This design was run with modified .lib files in place of the original ASAP7 PDK's. Gate delays, capacitances and power were changed (see the excerpt below), so these are not the results of the original ASAP7. The PDK's .lef, .gds and wire RC files are unchanged.

**src/rtl/multicycle_memory_bridge.sv**
```systemverilog
// multicycle_memory_bridge
//   Turns one sized RISC-V load/store request from the multicycle datapath into a
//   single word-aligned ready/valid bus transaction. Holds the bus request stable
//   through wait states, then returns sign/zero-extended load data with a
//   one-cycle done pulse that releases the control FSM from its stall.
//
//   Parameter MAX_WAIT: ACCESS cycles without bus_ready before aborting with
//   error (0 = wait forever).
//   Optional macro MEMORY_BRIDGE_ALIGNMENT_CHECK_EN: rejects misaligned H/HU/W and
//   funct3 011/110/111 without touching the bus (done+error two cycles after the
//   request). When undefined, no check is made and odd funct3 codes act as W.
//
//   Ports
//     clock, reset                 core clock, async active-high reset
//     req_valid/write/funct3/address/write_data   request, sampled in IDLE only
//     busy, done, error, read_data                status / load result
//     bus_valid/write/address/byte_enable/write_data, bus_ready, bus_read_data
//                                                  word-aligned bus port

// Per byte-lane enable and store-data steering.
module bridge_byte_lane #(
  parameter int LANE = 0
) (
  input  logic [2:0]  funct3,
  input  logic [1:0]  addr_lo,
  input  logic [31:0] wdata,
  output logic        be,
  output logic [7:0]  wbyte
);
  always_comb begin
    be    = 1'b1;
    wbyte = wdata[8*LANE +: 8];
    case (funct3[1:0])
      2'b00: begin
        be    = (addr_lo == 2'(LANE));
        wbyte = wdata[7:0];
      end
      2'b01: begin
        // Odd halfword addresses still land in half lane addr[1].
        be    = (addr_lo[1] == LANE[1]);
        wbyte = wdata[8*(LANE%2) +: 8];
      end
      default: ;
    endcase
  end
endmodule

module multicycle_memory_bridge #(
  parameter int MAX_WAIT = 255
) (
  input  logic        clock,
  input  logic        reset,
  input  logic        req_valid,
  input  logic        req_write,
  input  logic [2:0]  req_funct3,
  input  logic [31:0] req_address,
  input  logic [31:0] req_write_data,
  output logic        busy,
  output logic        done,
  output logic        error,
  output logic [31:0] read_data,
  output logic        bus_valid,
  output logic        bus_write,
  output logic [31:0] bus_address,
  output logic [3:0]  bus_byte_enable,
  output logic [31:0] bus_write_data,
  input  logic        bus_ready,
  input  logic [31:0] bus_read_data
);
  localparam int CW = (MAX_WAIT < 2) ? 1 : $clog2(MAX_WAIT + 1);

  typedef enum logic [1:0] {IDLE, ACCESS, RESP} state_t;
  state_t state, state_nxt;

  logic [2:0]         f3_q;
  logic [1:0]         a_q;
  logic               rej_q;
  logic               err_q;
  logic [CW-1:0]      cnt, cnt_inc;
  logic               timeout;
  logic               reject;
  logic [3:0]         be_nxt;
  logic [3:0][7:0]    wd_nxt;
  logic [7:0]         lbyte;
  logic [15:0]        lhalf;
  logic [31:0]        load_ext;

  for (genvar gi = 0; gi < 4; gi++) begin : g_lane
    bridge_byte_lane #(.LANE(gi)) u_lane (
      .funct3  (req_funct3),
      .addr_lo (req_address[1:0]),
      .wdata   (req_write_data),
      .be      (be_nxt[gi]),
      .wbyte   (wd_nxt[gi])
    );
  end

`ifdef MEMORY_BRIDGE_ALIGNMENT_CHECK_EN
  always_comb begin
    reject = 1'b0;
    case (req_funct3)
      3'b001, 3'b101: reject = req_address[0];
      3'b010:         reject = (req_address[1:0] != 2'b00);
      3'b011, 3'b110, 3'b111: reject = 1'b1;
      default:        reject = 1'b0;
    endcase
  end
`else
  assign reject = 1'b0;
`endif

  assign cnt_inc = cnt + 1'b1;
  assign timeout = (MAX_WAIT != 0) && (32'(cnt_inc) == MAX_WAIT);

  assign lbyte = 8'(bus_read_data >> {a_q, 3'b000});
  assign lhalf = 16'(bus_read_data >> {a_q[1], 4'b0000});

  always_comb begin
    case (f3_q)
      3'b000:  load_ext = {{24{lbyte[7]}}, lbyte};
      3'b001:  load_ext = {{16{lhalf[15]}}, lhalf};
      3'b100:  load_ext = {24'b0, lbyte};
      3'b101:  load_ext = {16'b0, lhalf};
      default: load_ext = bus_read_data;
    endcase
  end

  always_ff @(posedge clock or posedge reset) begin
    if (reset) state <= IDLE;
    else       state <= state_nxt;
  end

  // A rejected request still spends one cycle in ACCESS (bus_valid held low) so
  // its done lands two cycles after req_valid, like a zero-wait access.
  always_comb begin
    state_nxt = state;
    done      = 1'b0;
    bus_valid = 1'b0;
    busy      = (state != IDLE);
    case (state)
      IDLE:   if (req_valid) state_nxt = ACCESS;
      ACCESS: begin
        bus_valid = !rej_q;
        if (rej_q || bus_ready || timeout) state_nxt = RESP;
      end
      RESP: begin
        done      = 1'b1;
        state_nxt = IDLE;
      end
      default: state_nxt = IDLE;
    endcase
  end

  assign error = err_q;

  always_ff @(posedge clock or posedge reset) begin
    if (reset) begin
      f3_q            <= '0;
      a_q             <= '0;
      rej_q           <= 1'b0;
      err_q           <= 1'b0;
      cnt             <= '0;
      read_data       <= '0;
      bus_write       <= 1'b0;
      bus_address     <= '0;
      bus_byte_enable <= '0;
      bus_write_data  <= '0;
    end else begin
      case (state)
        IDLE: if (req_valid) begin
          f3_q            <= req_funct3;
          a_q             <= req_address[1:0];
          rej_q           <= reject;
          cnt             <= '0;
          bus_write       <= req_write;
          bus_address     <= {req_address[31:2], 2'b00};
          bus_byte_enable <= be_nxt;
          bus_write_data  <= wd_nxt;
        end
        ACCESS: begin
          if (rej_q) begin
            err_q <= 1'b1;
          end else if (bus_ready) begin
            err_q <= 1'b0;
            if (!bus_write) read_data <= load_ext;
          end else begin
            cnt <= cnt_inc;
            if (timeout) err_q <= 1'b1;
          end
        end
        RESP:    err_q <= 1'b0;
        default: ;
      endcase
    end
  end
endmodule

```
**config.mk**
```make
export PLATFORM = asap7
export DESIGN_NAME = multicycle_memory_bridge
export DESIGN_NICKNAME = d
export VERILOG_FILES = /design/src/rtl/multicycle_memory_bridge.sv
export SDC_FILE = /design/constraint.sdc
export NUM_CORES = 1
export LEC_CHECK = 0
export ABC_AREA = 1
export BUFFER_PORTS_ARGS = -buffer_cell BUFx2_ASAP7_75t_R
export CORE_ASPECT_RATIO = 0.6
export CORE_MARGIN = 0.5
export CORE_UTILIZATION = 50
export CORNER = WC
export CTS_CLUSTER_SIZE = 16
export DETAILED_ROUTE_END_ITERATION = 8
export MAX_ROUTING_LAYER = M5
export PLACE_DENSITY = 0.82
export SYNTH_ARGS = -nofsm -noshare
export SYNTH_HDL_FRONTEND = slang
export SYNTH_SLANG_ARGS = --single-unit
export WC_NLDM_LIB_FILES = /design/modified/asap7sc7p5t_AO_RVT_SS_nldm_211120.lib /design/modified/asap7sc7p5t_INVBUF_RVT_SS_nldm_220122.lib /design/modified/asap7sc7p5t_OA_RVT_SS_nldm_211120.lib /design/modified/asap7sc7p5t_SIMPLE_RVT_SS_nldm_211120.lib /design/modified/asap7sc7p5t_SEQ_RVT_SS_nldm_220123.lib
```
**constraint.sdc**
```tcl
# times in ps, capacitances in fF
create_clock -name clock -period 1078 [get_ports clock]
set_input_delay 53.9 -clock clock [delete_from_list [all_inputs] [get_ports clock]]
set_output_delay 53.9 -clock clock [all_outputs]
set_load 2 [all_outputs]
```
**asap7_excerpts/config.mk**
```make
# Some lines of asap7/config.mk
# A value set with ?= is a default, which the design's own settings replace.
export DONT_USE_CELLS          = *x1p*_ASAP7* *xp*_ASAP7*
export DONT_USE_CELLS          += SDF* ICG*
export MIN_ROUTING_LAYER       ?= M2
export MIN_CLK_ROUTING_LAYER   ?= M4
export MAX_ROUTING_LAYER       ?= M7
```
**asap7_excerpts/tech.lef**
```lef
# Some lines of asap7/lef/asap7_tech_1x_201209.lef
LAYER M2
  TYPE ROUTING ;
  DIRECTION HORIZONTAL ;
  WIDTH 0.018 ;
  PITCH 0.045 0.036 ;
END M2
LAYER M3
  TYPE ROUTING ;
  DIRECTION VERTICAL ;
  PITCH 0.036 ;
  WIDTH 0.018 ;
END M3
LAYER M4
  TYPE ROUTING ;
  DIRECTION HORIZONTAL ;
  PITCH 0.048 ;
  WIDTH 0.024 ;
END M4
LAYER M5
  TYPE ROUTING ;
  DIRECTION VERTICAL ;
  PITCH 0.048 ;
  WIDTH 0.024 ;
END M5
LAYER M6
  TYPE ROUTING ;
  DIRECTION HORIZONTAL ;
  PITCH 0.064 ;
  WIDTH 0.032 ;
END M6
LAYER M7
  TYPE ROUTING ;
  DIRECTION VERTICAL ;
  PITCH 0.064 ;
  WIDTH 0.032 ;
  TYPE ROUTING ;
  DIRECTION VERTICAL ;
END M7
# Some lines of asap7/lef/asap7sc7p5t_28_R_1x_220121a.lef
SITE asap7sc7p5t
  CLASS CORE ;
  SIZE 0.054 BY 0.270 ;
END asap7sc7p5t
```
**asap7_excerpts/setRC.tcl**
```tcl
# Some lines of asap7/setRC.tcl
# kohm/um and fF/um, for estimates until the routed wires are extracted.
set_layer_rc -layer M2 -resistance 4.62311E-02 -capacitance 1.84542E-01
set_layer_rc -layer M3 -resistance 3.63251E-02 -capacitance 1.53955E-01
set_layer_rc -layer M4 -resistance 2.03083E-02 -capacitance 1.89434E-01
set_layer_rc -layer M5 -resistance 1.93005E-02 -capacitance 1.71593E-01
set_layer_rc -layer M6 -resistance 1.18619E-02 -capacitance 1.76146E-01
set_layer_rc -layer M7 -resistance 1.25311E-02 -capacitance 1.47030E-01
set_wire_rc -signal -resistance 3.23151E-02 -capacitance 1.73323E-01
set_wire_rc -clock -resistance 5.13971E-02 -capacitance 1.44549E-01
```
**asap7_excerpts/modified/cells.lib**
```liberty
/* Modified .lib (not the original ASAP7 values) */
/* An excerpt, not the whole library; the values are the modified ones that the flow read. It holds,
   for a selection of cell families, the type with the most total area after synthesis of run 1.
   Some cells of the worst setup path after layout of run 1 are included. Delay tables are given for
   some arcs of that path, cut to the rows and columns near its slews and loads. Where several
   tables fit an arc's edges, the slowest sets its delay; tables that set no delay on this path are
   left out. The other tables are samples, cut to their first index points. All files have the units
   and conditions of the first. Everything else is left out. */
/* /design/modified/asap7sc7p5t_AO_RVT_SS_nldm_211120.lib (modified) */
library (asap7sc7p5t_AO_RVT_SS_nldm_211120) {
  delay_model : table_lookup;
  capacitive_load_unit (1,ff);
  leakage_power_unit : "1pW";
  time_unit : "1ps";
  voltage_unit : "1V";
  nom_voltage : 0.63;
  lu_table_template (delay_template_7x7_x1) {
    variable_1 : input_net_transition;
    variable_2 : total_output_net_capacitance;
  }
  power_lut_template (power_template_7x7_x1) {
    variable_1 : input_transition_time;
    variable_2 : total_output_net_capacitance;
  }
  cell (AO21x1_ASAP7_75t_R) {
    area : 0.08748;
    leakage_power () {
      value : 2185.93;
    }
    pin (Y) {
      direction : output;
      function : "(A1 * A2) + (B)";
      max_capacitance : 46.08;
      internal_power () {
        related_pin : "B";
        when : "(!A1 * !A2)";
        rise_power (power_template_7x7_x1) {
          index_1 ("5, 10, 20");
          index_2 ("0.72, 1.44");
          values ( \
            "0.128805, 0.133031", \
            "0.125074, 0.129463", \
            "0.118214, 0.122097" \
          );
        }
      }
    }
    pin (A1) {
      direction : input;
      capacitance : 0.488781;
    }
    pin (A2) {
      direction : input;
      capacitance : 0.501839;
    }
    pin (B) {
      direction : input;
      capacitance : 0.502684;
    }
  }
  cell (AOI22x1_ASAP7_75t_R) {
    area : 0.1458;
    pin (Y) {
      direction : output;
      function : "(!A1 * !B1) + (!A1 * !B2) + (!A2 * !B1) + (!A2 * !B2)";
      max_capacitance : 46.08;
      timing () {
        related_pin : "A1";
        timing_sense : negative_unate;
        timing_type : combinational;
        when : "(A2 * !B1 * B2)";
        cell_fall (delay_template_7x7_x1) {
          index_1 ("40, 80, 160, 320");
          index_2 ("0.72, 1.44, 2.88");
          values ( \
            "11.5946, 14.1161, 18.6706", \
            "15.0114, 18.2529, 23.6841", \
            "19.7075, 24.0713, 31.251", \
            "25.9484, 31.9421, 41.6219" \
          );
        }
      }
    }
    pin (A1) {
      direction : input;
      capacitance : 0.938273;
    }
    pin (A2) {
      direction : input;
      capacitance : 1.06599;
    }
    pin (B1) {
      direction : input;
      capacitance : 0.856072;
    }
    pin (B2) {
      direction : input;
      capacitance : 0.986433;
    }
  }
}
/* /design/modified/asap7sc7p5t_INVBUF_RVT_SS_nldm_220122.lib (modified) */
library (asap7sc7p5t_INVBUF_RVT_SS_nldm_211120) {
  lu_table_template (delay_template_7x7_x1) {
    variable_1 : input_net_transition;
    variable_2 : total_output_net_capacitance;
  }
  power_lut_template (power_template_7x7_x1) {
    variable_1 : input_transition_time;
    variable_2 : total_output_net_capacitance;
  }
  cell (BUFx2_ASAP7_75t_R) {
    area : 0.0729;
    leakage_power () {
      value : 1603.02;
    }
    pin (Y) {
      direction : output;
      function : "A";
      max_capacitance : 92.16;
      timing () {
        related_pin : "A";
        timing_sense : positive_unate;
        timing_type : combinational;
        cell_rise (delay_template_7x7_x1) {
          index_1 ("5, 10");
          index_2 ("1.44, 2.88, 5.76");
          values ( \
            "13.668, 16.6347, 22.0446", \
            "14.7304, 17.7103, 23.0646" \
          );
        }
      }
    }
    pin (A) {
      direction : input;
      capacitance : 0.501435;
    }
  }
  cell (INVx1_ASAP7_75t_R) {
    area : 0.04374;
    leakage_power () {
      value : 792.017;
    }
    pin (Y) {
      direction : output;
      function : "!A";
      max_capacitance : 46.08;
      internal_power () {
        related_pin : "A";
        rise_power (power_template_7x7_x1) {
          index_1 ("5, 10, 20");
          index_2 ("0.72, 1.44, 2.88");
          values ( \
            "0.187922, 0.190823, 0.192885", \
            "0.18255, 0.186685, 0.189116", \
            "0.176394, 0.179253, 0.1823" \
          );
        }
      }
    }
    pin (A) {
      direction : input;
      capacitance : 0.636643;
    }
  }
  cell (INVx3_ASAP7_75t_R) {
    area : 0.0729;
    pin (Y) {
      direction : output;
      function : "!A";
      max_capacitance : 92.16;
      timing () {
        related_pin : "A";
        timing_sense : negative_unate;
        timing_type : combinational;
        cell_fall (delay_template_7x7_x1) {
          index_1 ("80, 160, 320");
          index_2 ("46.08, 92.16");
          values ( \
            "71.0127, 119.956", \
            "91.6238, 140.318", \
            "126.504, 182.079" \
          );
        }
      }
    }
    pin (A) {
      direction : input;
      capacitance : 1.80639;
    }
  }
}
/* /design/modified/asap7sc7p5t_OA_RVT_SS_nldm_211120.lib (modified) */
library (asap7sc7p5t_OA_RVT_SS_nldm_211120) {
  lu_table_template (delay_template_7x7_x1) {
    variable_1 : input_net_transition;
    variable_2 : total_output_net_capacitance;
  }
  cell (OAI21x1_ASAP7_75t_R) {
    area : 0.11664;
    leakage_power () {
      value : 2978.37;
    }
    pin (Y) {
      direction : output;
      function : "(!A1 * !A2) + (!B)";
      max_capacitance : 46.08;
      timing () {
        related_pin : "A1";
        timing_sense : negative_unate;
        timing_type : combinational;
        cell_rise (delay_template_7x7_x1) {
          index_1 ("5, 10");
          index_2 ("0.72, 1.44, 2.88");
          values ( \
            "9.06726, 11.873, 17.3983", \
            "9.91374, 12.7061, 18.2711" \
          );
        }
      }
    }
    pin (A1) {
      direction : input;
      capacitance : 0.77118;
    }
    pin (A2) {
      direction : input;
      capacitance : 0.655775;
    }
    pin (B) {
      direction : input;
      capacitance : 0.87567;
    }
  }
}
/* /design/modified/asap7sc7p5t_SIMPLE_RVT_SS_nldm_211120.lib (modified) */
library (asap7sc7p5t_SIMPLE_RVT_SS_nldm_211120) {
  lu_table_template (delay_template_7x7_x1) {
    variable_1 : input_net_transition;
    variable_2 : total_output_net_capacitance;
  }
  cell (AND2x2_ASAP7_75t_R) {
    area : 0.08748;
    leakage_power () {
      value : 2416.55;
    }
    pin (Y) {
      direction : output;
      function : "(A * B)";
      max_capacitance : 92.16;
      timing () {
        related_pin : "A";
        timing_sense : positive_unate;
        timing_type : combinational;
        cell_rise (delay_template_7x7_x1) {
          index_1 ("5, 10");
          index_2 ("1.44, 2.88, 5.76");
          values ( \
            "22.6653, 27.2099, 35.2144", \
            "23.8074, 28.3498, 36.3599" \
          );
        }
      }
    }
    pin (A) {
      direction : input;
      capacitance : 0.375897;
    }
    pin (B) {
      direction : input;
      capacitance : 0.411926;
    }
  }
  cell (NAND2x1_ASAP7_75t_R) {
    area : 0.08748;
    leakage_power () {
      value : 1295.27;
    }
    pin (Y) {
      direction : output;
      function : "(!A) + (!B)";
      max_capacitance : 46.08;
    }
    pin (A) {
      direction : input;
      capacitance : 0.804662;
    }
    pin (B) {
      direction : input;
      capacitance : 0.804266;
    }
  }
  cell (NAND2x2_ASAP7_75t_R) {
    area : 0.1458;
    pin (Y) {
      direction : output;
      function : "(!A) + (!B)";
      max_capacitance : 92.16;
      timing () {
        related_pin : "B";
        timing_sense : negative_unate;
        timing_type : combinational;
        cell_fall (delay_template_7x7_x1) {
          index_1 ("40, 80");
          index_2 ("1.44, 2.88");
          values ( \
            "12.8098, 16.4604", \
            "16.4071, 21.4545" \
          );
        }
      }
    }
    pin (A) {
      direction : input;
      capacitance : 1.55836;
    }
    pin (B) {
      direction : input;
      capacitance : 1.66253;
    }
  }
  cell (NOR2x1_ASAP7_75t_R) {
    area : 0.08748;
    leakage_power () {
      value : 2137;
    }
    pin (Y) {
      direction : output;
      function : "(!A * !B)";
      max_capacitance : 46.08;
    }
    pin (A) {
      direction : input;
      capacitance : 0.770968;
    }
    pin (B) {
      direction : input;
      capacitance : 0.783636;
    }
  }
  cell (NOR2x2_ASAP7_75t_R) {
    area : 0.1458;
    pin (Y) {
      direction : output;
      function : "(!A * !B)";
      max_capacitance : 92.16;
      timing () {
        related_pin : "B";
        timing_sense : negative_unate;
        timing_type : combinational;
        cell_rise (delay_template_7x7_x1) {
          index_1 ("5, 10, 20");
          index_2 ("11.52, 23.04, 46.08, 92.16");
          values ( \
            "30.0057, 54.632, 103.756, 201.869", \
            "31.0596, 55.5913, 104.726, 202.905", \
            "33.0126, 57.5308, 106.644, 204.759" \
          );
        }
      }
    }
    pin (A) {
      direction : input;
      capacitance : 1.48431;
    }
    pin (B) {
      direction : input;
      capacitance : 1.58032;
    }
  }
  cell (OR3x1_ASAP7_75t_R) {
    area : 0.08748;
    leakage_power () {
      value : 1081.57;
    }
    pin (Y) {
      direction : output;
      function : "(A) + (B) + (C)";
      max_capacitance : 46.08;
      timing () {
        related_pin : "A";
        timing_sense : positive_unate;
        timing_type : combinational;
        cell_rise (delay_template_7x7_x1) {
          index_1 ("5, 10, 20");
          index_2 ("0.72, 1.44");
          values ( \
            "11.1655, 13.9941", \
            "12.1777, 15.0202", \
            "14.1963, 17.0238" \
          );
        }
      }
    }
    pin (A) {
      direction : input;
      capacitance : 0.439343;
    }
    pin (B) {
      direction : input;
      capacitance : 0.408722;
    }
    pin (C) {
      direction : input;
      capacitance : 0.409139;
    }
  }
  cell (TIEHIx1_ASAP7_75t_R) {
    area : 0.04374;
    leakage_power () {
      value : 0.947957;
    }
    pin (H) {
      direction : output;
      function : "1";
    }
  }
  cell (XNOR2x2_ASAP7_75t_R) {
    area : 0.16038;
    leakage_power () {
      value : 4362.35;
    }
    pin (Y) {
      direction : output;
      function : "(A * B) + (!A * !B)";
      max_capacitance : 92.16;
      timing () {
        related_pin : "A";
        timing_sense : positive_unate;
        timing_type : combinational;
        when : "B";
        cell_rise (delay_template_7x7_x1) {
          index_1 ("5, 10, 20");
          index_2 ("1.44, 2.88");
          values ( \
            "17.7242, 20.9953", \
            "18.4598, 21.732", \
            "19.9096, 23.1757" \
          );
        }
      }
    }
    pin (A) {
      direction : input;
      capacitance : 0.965344;
    }
    pin (B) {
      direction : input;
      capacitance : 0.918906;
    }
  }
}
/* /design/modified/asap7sc7p5t_SEQ_RVT_SS_nldm_220123.lib (modified) */
library (asap7sc7p5t_SEQ_RVT_SS_nldm_220123) {
  lu_table_template (delay_template_7x7) {
    variable_1 : input_net_transition;
    variable_2 : total_output_net_capacitance;
  }
  power_lut_template (passive_power_template_7x1) {
    variable_1 : input_transition_time;
  }
  cell (DFFASRHQNx1_ASAP7_75t_R) {
    area : 0.37908;
    leakage_power () {
      value : 3363.69;
    }
    pin (QN) {
      direction : output;
      function : "IQN";
      max_capacitance : 46.08;
      timing () {
        related_pin : "CLK";
        timing_sense : non_unate;
        timing_type : rising_edge;
        cell_rise (delay_template_7x7) {
          index_1 ("10, 20, 40");
          index_2 ("1.44, 2.88, 5.76");
          values ( \
            "53.8011, 62.2926, 76.3503", \
            "56.1486, 64.6411, 78.699", \
            "60.5094, 69.0001, 83.063" \
          );
        }
      }
    }
    pin (CLK) {
      direction : input;
      capacitance : 0.425302;
      internal_power () {
        when : "(!D * !RESETN * !SETN * !QN)";
        rise_power (passive_power_template_7x1) {
          index_1 ("5, 10, 20");
          values ( \
            "0.307789, 0.305509, 0.301899" \
          );
        }
      }
    }
    pin (D) {
      direction : input;
      capacitance : 0.517255;
    }
    pin (RESETN) {
      direction : input;
      capacitance : 0.689944;
    }
    pin (SETN) {
      direction : input;
      capacitance : 1.00588;
    }
    ff (IQN,IQNN) {
      clear : "!SETN";
      clocked_on : "CLK";
      next_state : "!D";
      preset : "!RESETN";
    }
  }
}
```
The following results are with the modified .lib, not the original.
# Cells and area after synthesis of run 1, for the excerpt's cell types
[synth_cell_usage]
columns = ["cell_type", "n", "total_area_um2"]
rows = [
  ["DFFASRHQNx1", 115, 43.594],
  ["AO21x1", 87, 7.611],
  ["INVx1", 159, 6.955],
  ["NOR2x1", 68, 5.949],
  ["NAND2x1", 63, 5.511],
  ["OAI21x1", 40, 4.666],
  ["AND2x2", 43, 3.762],
  ["BUFx2", 47, 3.426],
  ["AOI22x1", 4, 0.583],
  ["NOR2x2", 3, 0.437],
  ["XNOR2x2", 2, 0.321],
  ["OR3x1", 3, 0.262],
  ["INVx3", 2, 0.146],
  ["NAND2x2", 1, 0.146],
  ["TIEHIx1", 1, 0.044],
  ["types not in the excerpt (20)", 110, 12.393],
  ["all cells", 748, 95.805],
]

# Worst setup path after layout of run 1, arc by arc
# With extracted wires. A load is pins plus wire; the timer also models wire resistance, so a delay can differ from the table's value at that load.
[layout_path_start]
path_type = "register to register"
launch_clk_at_ps = 63.3
[layout_arcs]
columns = ["cell_type", "pins", "edge_in_out", "wire_delay_in_ps", "in_slew_ps", "fanout", "load_fF", "cell_delay_ps"]
rows = [
  ["DFFASRHQNx1", "CLK->QN", "rise->rise", 0.0, 11.5, 4, 5.13, 73.3],
  ["NAND2x2", "B->Y", "rise->fall", 0.5, 60.4, 2, 2.24, 17.0],
  ["NOR2x2", "B->Y", "fall->rise", 0.2, 19.2, 56, 37.64, 82.3],
  ["INVx3", "A->Y", "rise->fall", 6.8, 197.6, 90, 63.13, 111.5],
  ["NOR2x1", "B->Y", "fall->rise", 19.3, 180.6, 11, 7.24, 68.5],
  ["AOI22x1", "A1->Y", "rise->fall", 1.0, 98.2, 1, 1.14, 18.1],
  ["NAND2x1", "B->Y", "fall->rise", 0.2, 39.5, 1, 0.67, 16.2],
]
[layout_path_end]
t_arrival_ps = 478.2
required_ps = 1117.3
path_slack_ps = 639.1

The following results are with the modified .lib, not the original.
==> results.ini, run 1 <==
[status]
outcome=finished clean

[layout]
layout_common_cells=BUFx2, INVx1, DFFASRHQNx1, TIEHIx1, AO21x1
multiInputGateArea_um2=39.1
final_common_cell=BUFx2
area_growth_pct=24.0
nNetsFinal=1133
antennaDiodeCount=0
seq_area_um2=43.6
drive_gt1_frac=0.332
n_fill_cell=1030

[clock_tree]
cts_buffer_depth=2
ctsHoldBuffers=0
cts_root_buf=BUFx4
cts_resized=0
cts_max_level=4
numCtsBuffers=17
clkSinkCount=115
clk_latency_ps=64
cts_tree=built
cts.clk_slew.worst_paths_ps=11
cts_setup_buffers=0

[global_routing]
grt_pass1_vias=6738
grt_usage=0.151
grt_pass1_wl_mm=3.28
grt_start_max_net_pins=91
grt-ovfl-total=0

[critical_path]
worst-endpoint-required_ps=1117
critPathKind=reg2reg
start_kind=flop
critPathMaxFanout=90
end_kind=flop
arrival_ps=478

[logic_synthesis]
yosysUniqueCellTypes=35
synth-seq-cells=115
synth.avg_cell_area_um2=0.128
yosys_warnings=1
postSynthCellCount=748
synthesis.area_um2=95.8
ys_seq_area_frac=0.455

[timing]
hold_viol=0
hold_ws_ps=7.37
fin_crit_ps=439
slew_headroom=0.237
clock_skew_ps=4.31
tightest_slew_ps=244
fin_setup_tns_ps=0
fmax_ghz=2.28
period_share=0.407
rsz0062_at_grt=false
finalSetupViolCount=0
final-max-slew-violation-count=0

[floorplan]
die_area_um2=221
rows=39
start_util=0.511
die_w_um=18.9
die_h_um=11.7
core_um2=188
ios=209

[min_path]
min_path_type=in2reg

[place]
dp_hpwl_mm=1.52
gp_congestion=0.613
port_buffers=206

[run]
drv_cap=0

[power]
p_sw_frac=0.270
leakage_nw=1230
p_sw_w=0.000218
power_frac_clock=0.234
pwr-share-seq=0.337
internal_power_w=0.000588
pwr-share-comb=0.430
power_density_nw_per_um2=6790
ir_worst_vdd_v=0.00193

[drt]
antenna_left=0
drt_iter0_drc=190
avgRoutedWirePerCell_um=1.80
wl_mm=2.01
vias=7217
drc=0
via_per_inst=6.44
first_pass_iters=4

metal layers:
layer	vias up	routed length, µm	track usage
M1	2714	-	-
M2	3812	829	0.307
M3	559	831	0.192
M4	132	270	0.0430
M5	0	81	0.0365
M6	0	0	-
M7	-	0	-
final timing paths:
| kind | start | to | slack, ps | cells past startpoint |
|---|---|---|---|---|
| min reg2reg | bus_write_data[9] | bus_write_data[9] | 51 | 1 |
| max in group asynchronous | reset | cnt[3] | 857 | 3 |
| max | state[0] | bus_write_data[17] | 639 | 6 |
| min | req_write_data[17] | bus_write_data[17] | 7 | 3 |
| min in group asynchronous | reset | read_data[18] | 21 | 2 |
| max reg2reg | state[0] | bus_write_data[17] | 639 | 6 |
Yosys cell counts (all sizes together):
| master | count | area, µm² |
|---|---|---|
| OR3 | 3 | 0.262 |
| BUF | 61 | 4.97 |
| XNOR2 | 2 | 0.321 |
| AND2 | 44 | 3.91 |
| NAND2 | 64 | 5.66 |
| TIEHI | 1 | 0.0437 |
| NAND3 | 3 | 0.481 |
| OR2 | 1 | 0.0875 |
| TIELO | 1 | 0.0437 |
| NOR3 | 1 | 0.160 |
| OA21 | 26 | 2.65 |
| OAI22 | 8 | 1.17 |
| OA22 | 8 | 1.17 |
| AOI22 | 4 | 0.583 |
| AO21 | 87 | 7.61 |
| XOR2 | 1 | 0.160 |
| AOI21 | 10 | 1.17 |
| NOR2 | 71 | 6.39 |
| AO221 | 8 | 1.17 |
| OAI21 | 40 | 4.67 |
| OR4 | 1 | 0.102 |
| DFFASRHQN | 115 | 43.6 |
| AND3 | 1 | 0.0875 |
| AOI211 | 2 | 0.350 |
| AO22 | 7 | 0.919 |
| INV | 178 | 8.09 |
power by group through the flow:
stage / Sequential, W / Clock, W / Combinational [W]
2_1_floorplan: 0.000268 / 0 / 0.000278
3_3_place_gp: 0.000272 / 0 / 0.000344
3_5_place_dp: 0.000273 / 0 / 0.000347
4_1_cts: 0.000272 / 0.000190 / 0.000348
5_1_grt: 0.000274 / 0.000194 / 0.000363
6_report: 0.000272 / 0.000189 / 0.000347
stage by stage:
| stage | cell area [µm²] | utilization | setup slack [ps] | instances | total power (W) |
|---|---|---|---|---|---|
| 6_report | 119 | 0.633 | 639 | 1120 | 0.000807 |
| 2_1_floorplan | 101 | - | 685 | 863 | 0.000546 |
| 3_3_place_gp | 113 | 0.604 | 663 | 1088 | 0.000616 |
| 4_1_cts | 119 | 0.633 | 652 | 1120 | 0.000809 |
| 5_1_grt | 119 | 0.633 | 622 | 1120 | 0.000831 |
| 3_5_place_dp | 113 | 0.604 | 656 | 1088 | 0.000620 |
state kept, by name, indices dropped and copies added (netlist names), 2 cells and up:
signal and count:
cnt 8, a_q 2, bus_write_data 32, bus_address 30, state 2, read_data 32
bus_byte_enable 4, f3_q 3
kinds of logic after synthesis:
logic type,synth area share
and+or+nand+nor,0.179
buffers and inverters,0.136
DFF,0.455
other,0.000913
AOI/OAI and AO/OA,0.224
xor gates and xnor gates,0.00502
critical path: stages (launching register included):
cell         delay, ps
DFFASRHQNx1         73
NAND2x2             17
NOR2x2              82
INVx3              112
NOR2x1              68
AOI22x1             18
NAND2x1             16
layout make-up:
type                    instances  share of cell area
inverters                     178              0.0684
flip-flops and latches        115               0.367
well taps                      78              0.0192
clock buffers                  22              0.0387
repair buffers                208               0.128
multi-input cells             392               0.329
clock inverters                10             0.00712
tie cells                     117              0.0431
(Power assumes the default switching activity.)
==> inputs of run 2 (changes only) <==
--- a/config.mk
+++ b/config.mk
@@ -9,12 +9,12 @@
 export BUFFER_PORTS_ARGS = -buffer_cell BUFx2_ASAP7_75t_R
 export CORE_ASPECT_RATIO = 0.6
 export CORE_MARGIN = 0.5
-export CORE_UTILIZATION = 50
+export CORE_UTILIZATION = 49
 export CORNER = WC
 export CTS_CLUSTER_SIZE = 16
 export DETAILED_ROUTE_END_ITERATION = 8
 export MAX_ROUTING_LAYER = M5
-export PLACE_DENSITY = 0.82
+export PLACE_DENSITY = 0.84
 export SYNTH_ARGS = -nofsm -noshare
 export SYNTH_HDL_FRONTEND = slang
 export SYNTH_SLANG_ARGS = --single-unit
==> constraint.sdc (replaced) <==
# times in ps, capacitances in fF
create_clock -name clock -period 375 [get_ports clock]
set_input_delay 18.75 -clock clock [delete_from_list [all_inputs] [get_ports clock]]
set_output_delay 18.75 -clock clock [all_outputs]
set_load 2 [all_outputs]
The following results are with the modified .lib, not the original.
==> run 2 against run 1 <==
First-iteration DRC count down 7.9%; clock skew down 0.56 ps; clock power rose to 2.8 times the previous value; utilization up 5.2 points; critical path depth up 2; sequential share of layout area down 3.1 points; fmax up 40%; largest power group unchanged.
==> results.ini, run 2 (synthesized netlist as in run 1, its figures left out) <==
[min_path]
min_path_type=in2async

[timing]
fmax_ghz=3.18  ; +40%
hold_viol=0  ; unchanged
hold_ws_ps=1.10  ; -6.27 ps
slew_headroom=0.419  ; +0.182
tightest_slew_ps=186  ; -58.3 ps
fin_crit_ps=314  ; -124 ps
rsz0062_at_grt=false
period_share=0.839  ; +0.431
fin_setup_tns_ps=0  ; unchanged
clock_skew_ps=3.76  ; -0.556 ps
finalSetupViolCount=0  ; unchanged
final-max-slew-violation-count=0  ; unchanged

[layout]
drive_gt1_frac=0.415  ; +0.0831
final_common_cell=BUFx2
nNetsFinal=1281  ; +13%
reg_top3=bus_write_data (32), read_data (32), bus_address (30)
layout_common_cells=BUFx2, INVx1, DFFASRHQNx1, TIEHIx1, AO21x1
n_fill_cell=927  ; -10%
area_growth_pct=35.5
antennaDiodeCount=0  ; unchanged

[drt]
first_pass_iters=4  ; unchanged
via_per_inst=6.32  ; -1.9%
wl_mm=2.30  ; +14%
antenna_left=0  ; unchanged
drt_iter0_drc=175  ; -7.9%
vias=8018  ; +11%
drc=0  ; unchanged
avgRoutedWirePerCell_um=1.82  ; +1.1%

[clock_tree]
clkSinkCount=115  ; unchanged
cts_root_buf=BUFx4
numCtsBuffers=17  ; unchanged
clk_latency_ps=64  ; about the same
cts_resized=0  ; unchanged
cts.clk_slew.worst_paths_ps=11  ; about the same
cts_max_level=4  ; unchanged
cts_tree=built
cts_buffer_depth=2  ; unchanged

[critical_path]
cp_cell_sequence=NAND2x2 -> NOR2x2 -> INVx3 -> BUFx5 -> AOI22x1 -> BUFx2 -> NAND2x1 -> BUFx2
critPathMaxFanout=29  ; -68%
end_kind=flop
crit_family=buffers and inverters
worst-endpoint-required_ps=417  ; -700 ps
worst-path-buf-inv=4  ; +3
critPathKind=reg2reg
critPathSlowestCell=DFFASRHQNx1
start_kind=flop
cp_common_cell=BUFx2
arrival_ps=357  ; -122 ps
critPathMaxStageDelay_ps=78  ; -34 ps

[power]
leakage_nw=1350  ; +10%
ir_worst_vdd_v=0.00656  ; +240%
power_density_nw_per_um2=18600  ; +170%

[place]
dp_hpwl_mm=1.59  ; +5.2%
port_buffers=206  ; unchanged
gp_congestion=0.618  ; +0.87%

[floorplan]
ios=209  ; unchanged
rows=39  ; unchanged
start_util=0.506  ; -0.00460
die_area_um2=225  ; +1.9%
die_w_um=19.1  ; +0.96%
die_h_um=11.8  ; +0.93%
core_um2=189  ; +0.91%

[run]
drv_cap=0  ; unchanged

[global_routing]
grt_pass1_wl_mm=3.64  ; +11%
grt_pass1_vias=7616  ; +13%
grt_usage=0.167  ; +0.0157
grt_start_max_net_pins=59  ; -35%
grt-ovfl-total=0  ; unchanged

[status]
outcome=finished clean

-- run 2: cell count changes in the layout (fill, tap and decap cells not counted), sizes merged --
cell	previous run	this run
BUF	230	379
INV	188	187
-- run 2: final timing paths --
check,end,slack [ps],cells past startpoint,from
max in group asynchronous,read_data[26],270,3,reset
worst max-delay path,bus_write_data[17],61,8,state[0]
min in group clock,read_data[9],3,7,bus_read_data[9]
worst min register to register,bus_write_data[9],50,1,bus_write_data[9]
worst max register to register,bus_write_data[17],61,8,state[0]
worst min-delay path,bus_address[5],1,2,reset
-- run 2: repair_timing --
| action | 4_1_cts | 5_1_grt |
|---|---|---|
| setup buffers | 0 | 0 |
| endpoints found under the hold margin | 98 | 9 |
| hold buffers | 131 | 9 |
-- run 2: power breakdown --
part           leakage (nW)  switching [W]  internal, W  total (W)
logic                  1030       0.000448     0.000655    0.00110
clock network          92.6       0.000124     0.000410   0.000535
registers               234      0.0000723     0.000702   0.000775
total                  1350       0.000644      0.00177    0.00241
-- run 2: per-stage QoR --
step | total power (W) | area (µm²) | cells | setup slack [ps] | utilization
6_report | 0.00241 | 130 | 1268 | 60.5 | 0.685
2_1_floorplan | 0.00157 | 101 | 863 | 17.4 | -
3_5_place_dp | 0.00180 | 114 | 1096 | 92.1 | 0.603
5_1_grt | 0.00248 | 130 | 1268 | 53.2 | 0.685
4_1_cts | 0.00241 | 129 | 1259 | 71.0 | 0.682
3_3_place_gp | 0.00178 | 114 | 1096 | 94.5 | 0.603
-- run 2: final cells by class --
| cell class | count | area (µm²) | area share |
|---|---|---|---|
| clock buffers | 23 | 4.67 | 0.0360 |
| clock inverters | 9 | 0.656 | 0.00506 |
| inverters | 178 | 8.12 | 0.0626 |
| flip-flops and latches | 115 | 43.6 | 0.336 |
| tie cells | 117 | 5.12 | 0.0394 |
| repair buffers | 356 | 26.3 | 0.203 |
| multi-input cells | 392 | 39.1 | 0.301 |
| well taps | 78 | 2.27 | 0.0175 |
-- run 2: worst register-to-register path: stages, from the launching register on --
cell and delay (ps):
DFFASRHQNx1 78, NAND2x2 22, NOR2x2 36, INVx3 46
BUFx5 48, AOI22x1 24, BUFx2 17, NAND2x1 9
BUFx2 14
-- run 2: per-layer routing --
metal,up-vias,wire length (µm),track usage
M3,692,1030,0.234
M6,0,0,-
M7,-,0,-
M4,150,324,0.0479
M2,4166,847,0.310
M5,0,102,0.0431
M1,3010,-,-
==> inputs of run 3 (changes only) <==
==> constraint.sdc (replaced) <==
# times in ps, capacitances in fF
create_clock -name clock -period 280 [get_ports clock]
set_input_delay 14 -clock clock [delete_from_list [all_inputs] [get_ports clock]]
set_output_delay 14 -clock clock [all_outputs]
set_load 2 [all_outputs]
The following results are with the modified .lib, not the original.
==> run 3 against run 2 <==
Clock skew increased by 0.066 ps; total power increased by 37%; non-clock buffer count increased by 75; first-iteration DRC count decreased by 26%; die area unchanged; critical path depth decreased by 1; flip-flop and latch count unchanged; setup slack got worse by 32 ps; clock-buffer cell count decreased by 2; wire length increased by 5.0%; critical endpoint is now read_data[6]; largest cell class unchanged; largest power group unchanged.
==> results.ini, run 3 (synthesized netlist as in run 1, its figures left out) <==
[floorplan]
die_area_um2=225  ; unchanged
rows=39  ; unchanged
start_util=0.506  ; unchanged
die_w_um=19.1  ; unchanged
die_h_um=11.8  ; unchanged
core_um2=189  ; unchanged
ios=209  ; unchanged

[layout]
area_growth_pct=41.2
final_common_cell=BUFx2
antennaDiodeCount=0  ; unchanged
reg_top3=bus_write_data (32), read_data (32), bus_address (30)
drive_gt1_frac=0.450  ; +0.0347
layout_common_cells=BUFx2, INVx1, DFFASRHQNx1, TIEHIx1, AO21x1
fin_util=0.714  ; +0.0288
nNetsFinal=1356  ; +5.9%

[clock_tree]
cts_root_buf=BUFx4
cts.clk_slew.worst_paths_ps=12  ; about the same
clkSinkCount=115  ; unchanged
numCtsBuffers=17  ; unchanged
cts_buffer_depth=2  ; unchanged
clk_latency_ps=63  ; about the same
cts_max_level=4  ; unchanged
cts_tree=built

[timing]
clock_skew_ps=3.82  ; +0.0660 ps
slew_headroom=0.452  ; +0.0326
period_share=0.896  ; +0.0578
fin_setup_tns_ps=0  ; unchanged
fin_crit_ps=251  ; -63.5 ps
tightest_slew_ps=175  ; -10.4 ps
final-max-slew-violation-count=0  ; unchanged
setup_slack_ps=29.0  ; -31.5 ps
finalSetupViolCount=0  ; unchanged
hold_viol=0  ; unchanged
rsz0062_at_grt=false
fmax_ghz=3.98  ; +25%
hold_ws_ps=2.45  ; +1.34 ps

[place]
pre_cts_ws_ps=40.1  ; -52.0 ps
port_buffers=206  ; unchanged
dp_hpwl_mm=1.62  ; +1.9%
gp_congestion=0.621  ; +0.55%

[run]
drv_cap=0  ; unchanged

[drt]
vias=8412  ; +4.9%
wl_mm=2.42  ; +5.0%
drc=0  ; unchanged
antenna_left=0  ; unchanged
first_pass_iters=4  ; unchanged
avgRoutedWirePerCell_um=1.80  ; -0.83%
via_per_inst=6.26  ; -0.94%
drt_iter0_drc=129  ; -26%

[critical_path]
r2r_cells=7  ; -1
critPathMaxFanout=19  ; -34%
critPathKind=reg2reg
worst-endpoint-required_ps=321  ; -96 ps
end_kind=flop
arrival_ps=292  ; -65 ps
start_kind=flop

[power]
power_frac_clock=0.215  ; -0.007
ir_worst_vdd_v=0.00834  ; +27%
total_power_w=0.00330  ; +37%
internal_power_w=0.00241  ; +36%
power_density_nw_per_um2=24400  ; +31%
leakage_nw=1420  ; +4.8%
pwr-share-comb=0.469  ; +0.012
pwr-share-seq=0.315  ; -0.006
p_sw_frac=0.268  ; +0.00144
p_sw_w=0.000885  ; +37%

[global_routing]
grt_usage=0.175  ; +0.00843
grt-ovfl-total=0  ; unchanged
grt_start_max_net_pins=47  ; -20%
grt_pass1_wl_mm=3.83  ; +5.3%
grt_pass1_vias=7972  ; +4.7%

[min_path]
whs_path_depth=4
min_path_type=in2reg

[status]
outcome=finished clean

-- run 3: worst paths after layout --
path,start,to,slack [ps]
max,a_q[1],read_data[6],29
min,req_address[13],bus_address[13],2
max reg2reg,a_q[1],read_data[6],29
min reg2reg,bus_write_data[9],bus_write_data[9],49
max in group asynchronous,reset,read_data[2],180
min in group asynchronous,reset,bus_address[4],7
-- run 3: what timing repair did --
item                                   4_1_cts  5_1_grt
resized for setup                            0        0
endpoints found under the hold margin      146        5
setup buffers                                0        0
hold buffers                               202        5
-- run 3: routing by layer --
| layer | part of all wire | routed length [µm] | vias up | GRT usage |
|---|---|---|---|---|
| M3 | 0.46 | 1120 | 724 | 0.260 |
| M6 | 0 | 0 | 0 | - |
| M1 | - | - | 3160 | - |
| M2 | 0.36 | 859 | 4398 | 0.320 |
| M5 | 0.038 | 92 | 0 | 0.0397 |
| M7 | 0 | 0 | - | - |
| M4 | 0.14 | 344 | 130 | 0.0442 |
-- run 3: critical path: stages (launching register included) --
cell and delay [ps]:
DFFASRHQNx1 72, INVx1 23, BUFx2 38, OA21x2 37
OA21x2 23, OAI21x1 9, AOI21x1 11, BUFx2 14
-- run 3: per-stage QoR --
step,cells,cell area (µm²)
5_1_grt,1343,135
4_1_cts,1338,135
6_report,1343,135
3_3_place_gp,1104,115
3_5_place_dp,1104,115
2_1_floorplan,863,101
-- run 3: layout make-up --
type / instances / area, µm²
timing repair buffer: 431 / 31.7
tap: 78 / 2.27
clock buffer: 21 / 4.42
sequential: 115 / 43.6
multi-input combinational: 392 / 39.1
inverter: 178 / 8.12
tie: 117 / 5.12
fill: 931 / 54.1
clock inverter: 11 / 0.904
-- run 3: power groups by stage --
stage	Combinational, W	Clock (W)	Sequential (W)
floorplan	0.00107	0	0.00103
detailed placement	0.00138	0	0.00104
finish	0.00155	0.000710	0.00104
global placement	0.00136	0	0.00104
global route	0.00161	0.000728	0.00105
CTS	0.00153	0.000712	0.00104
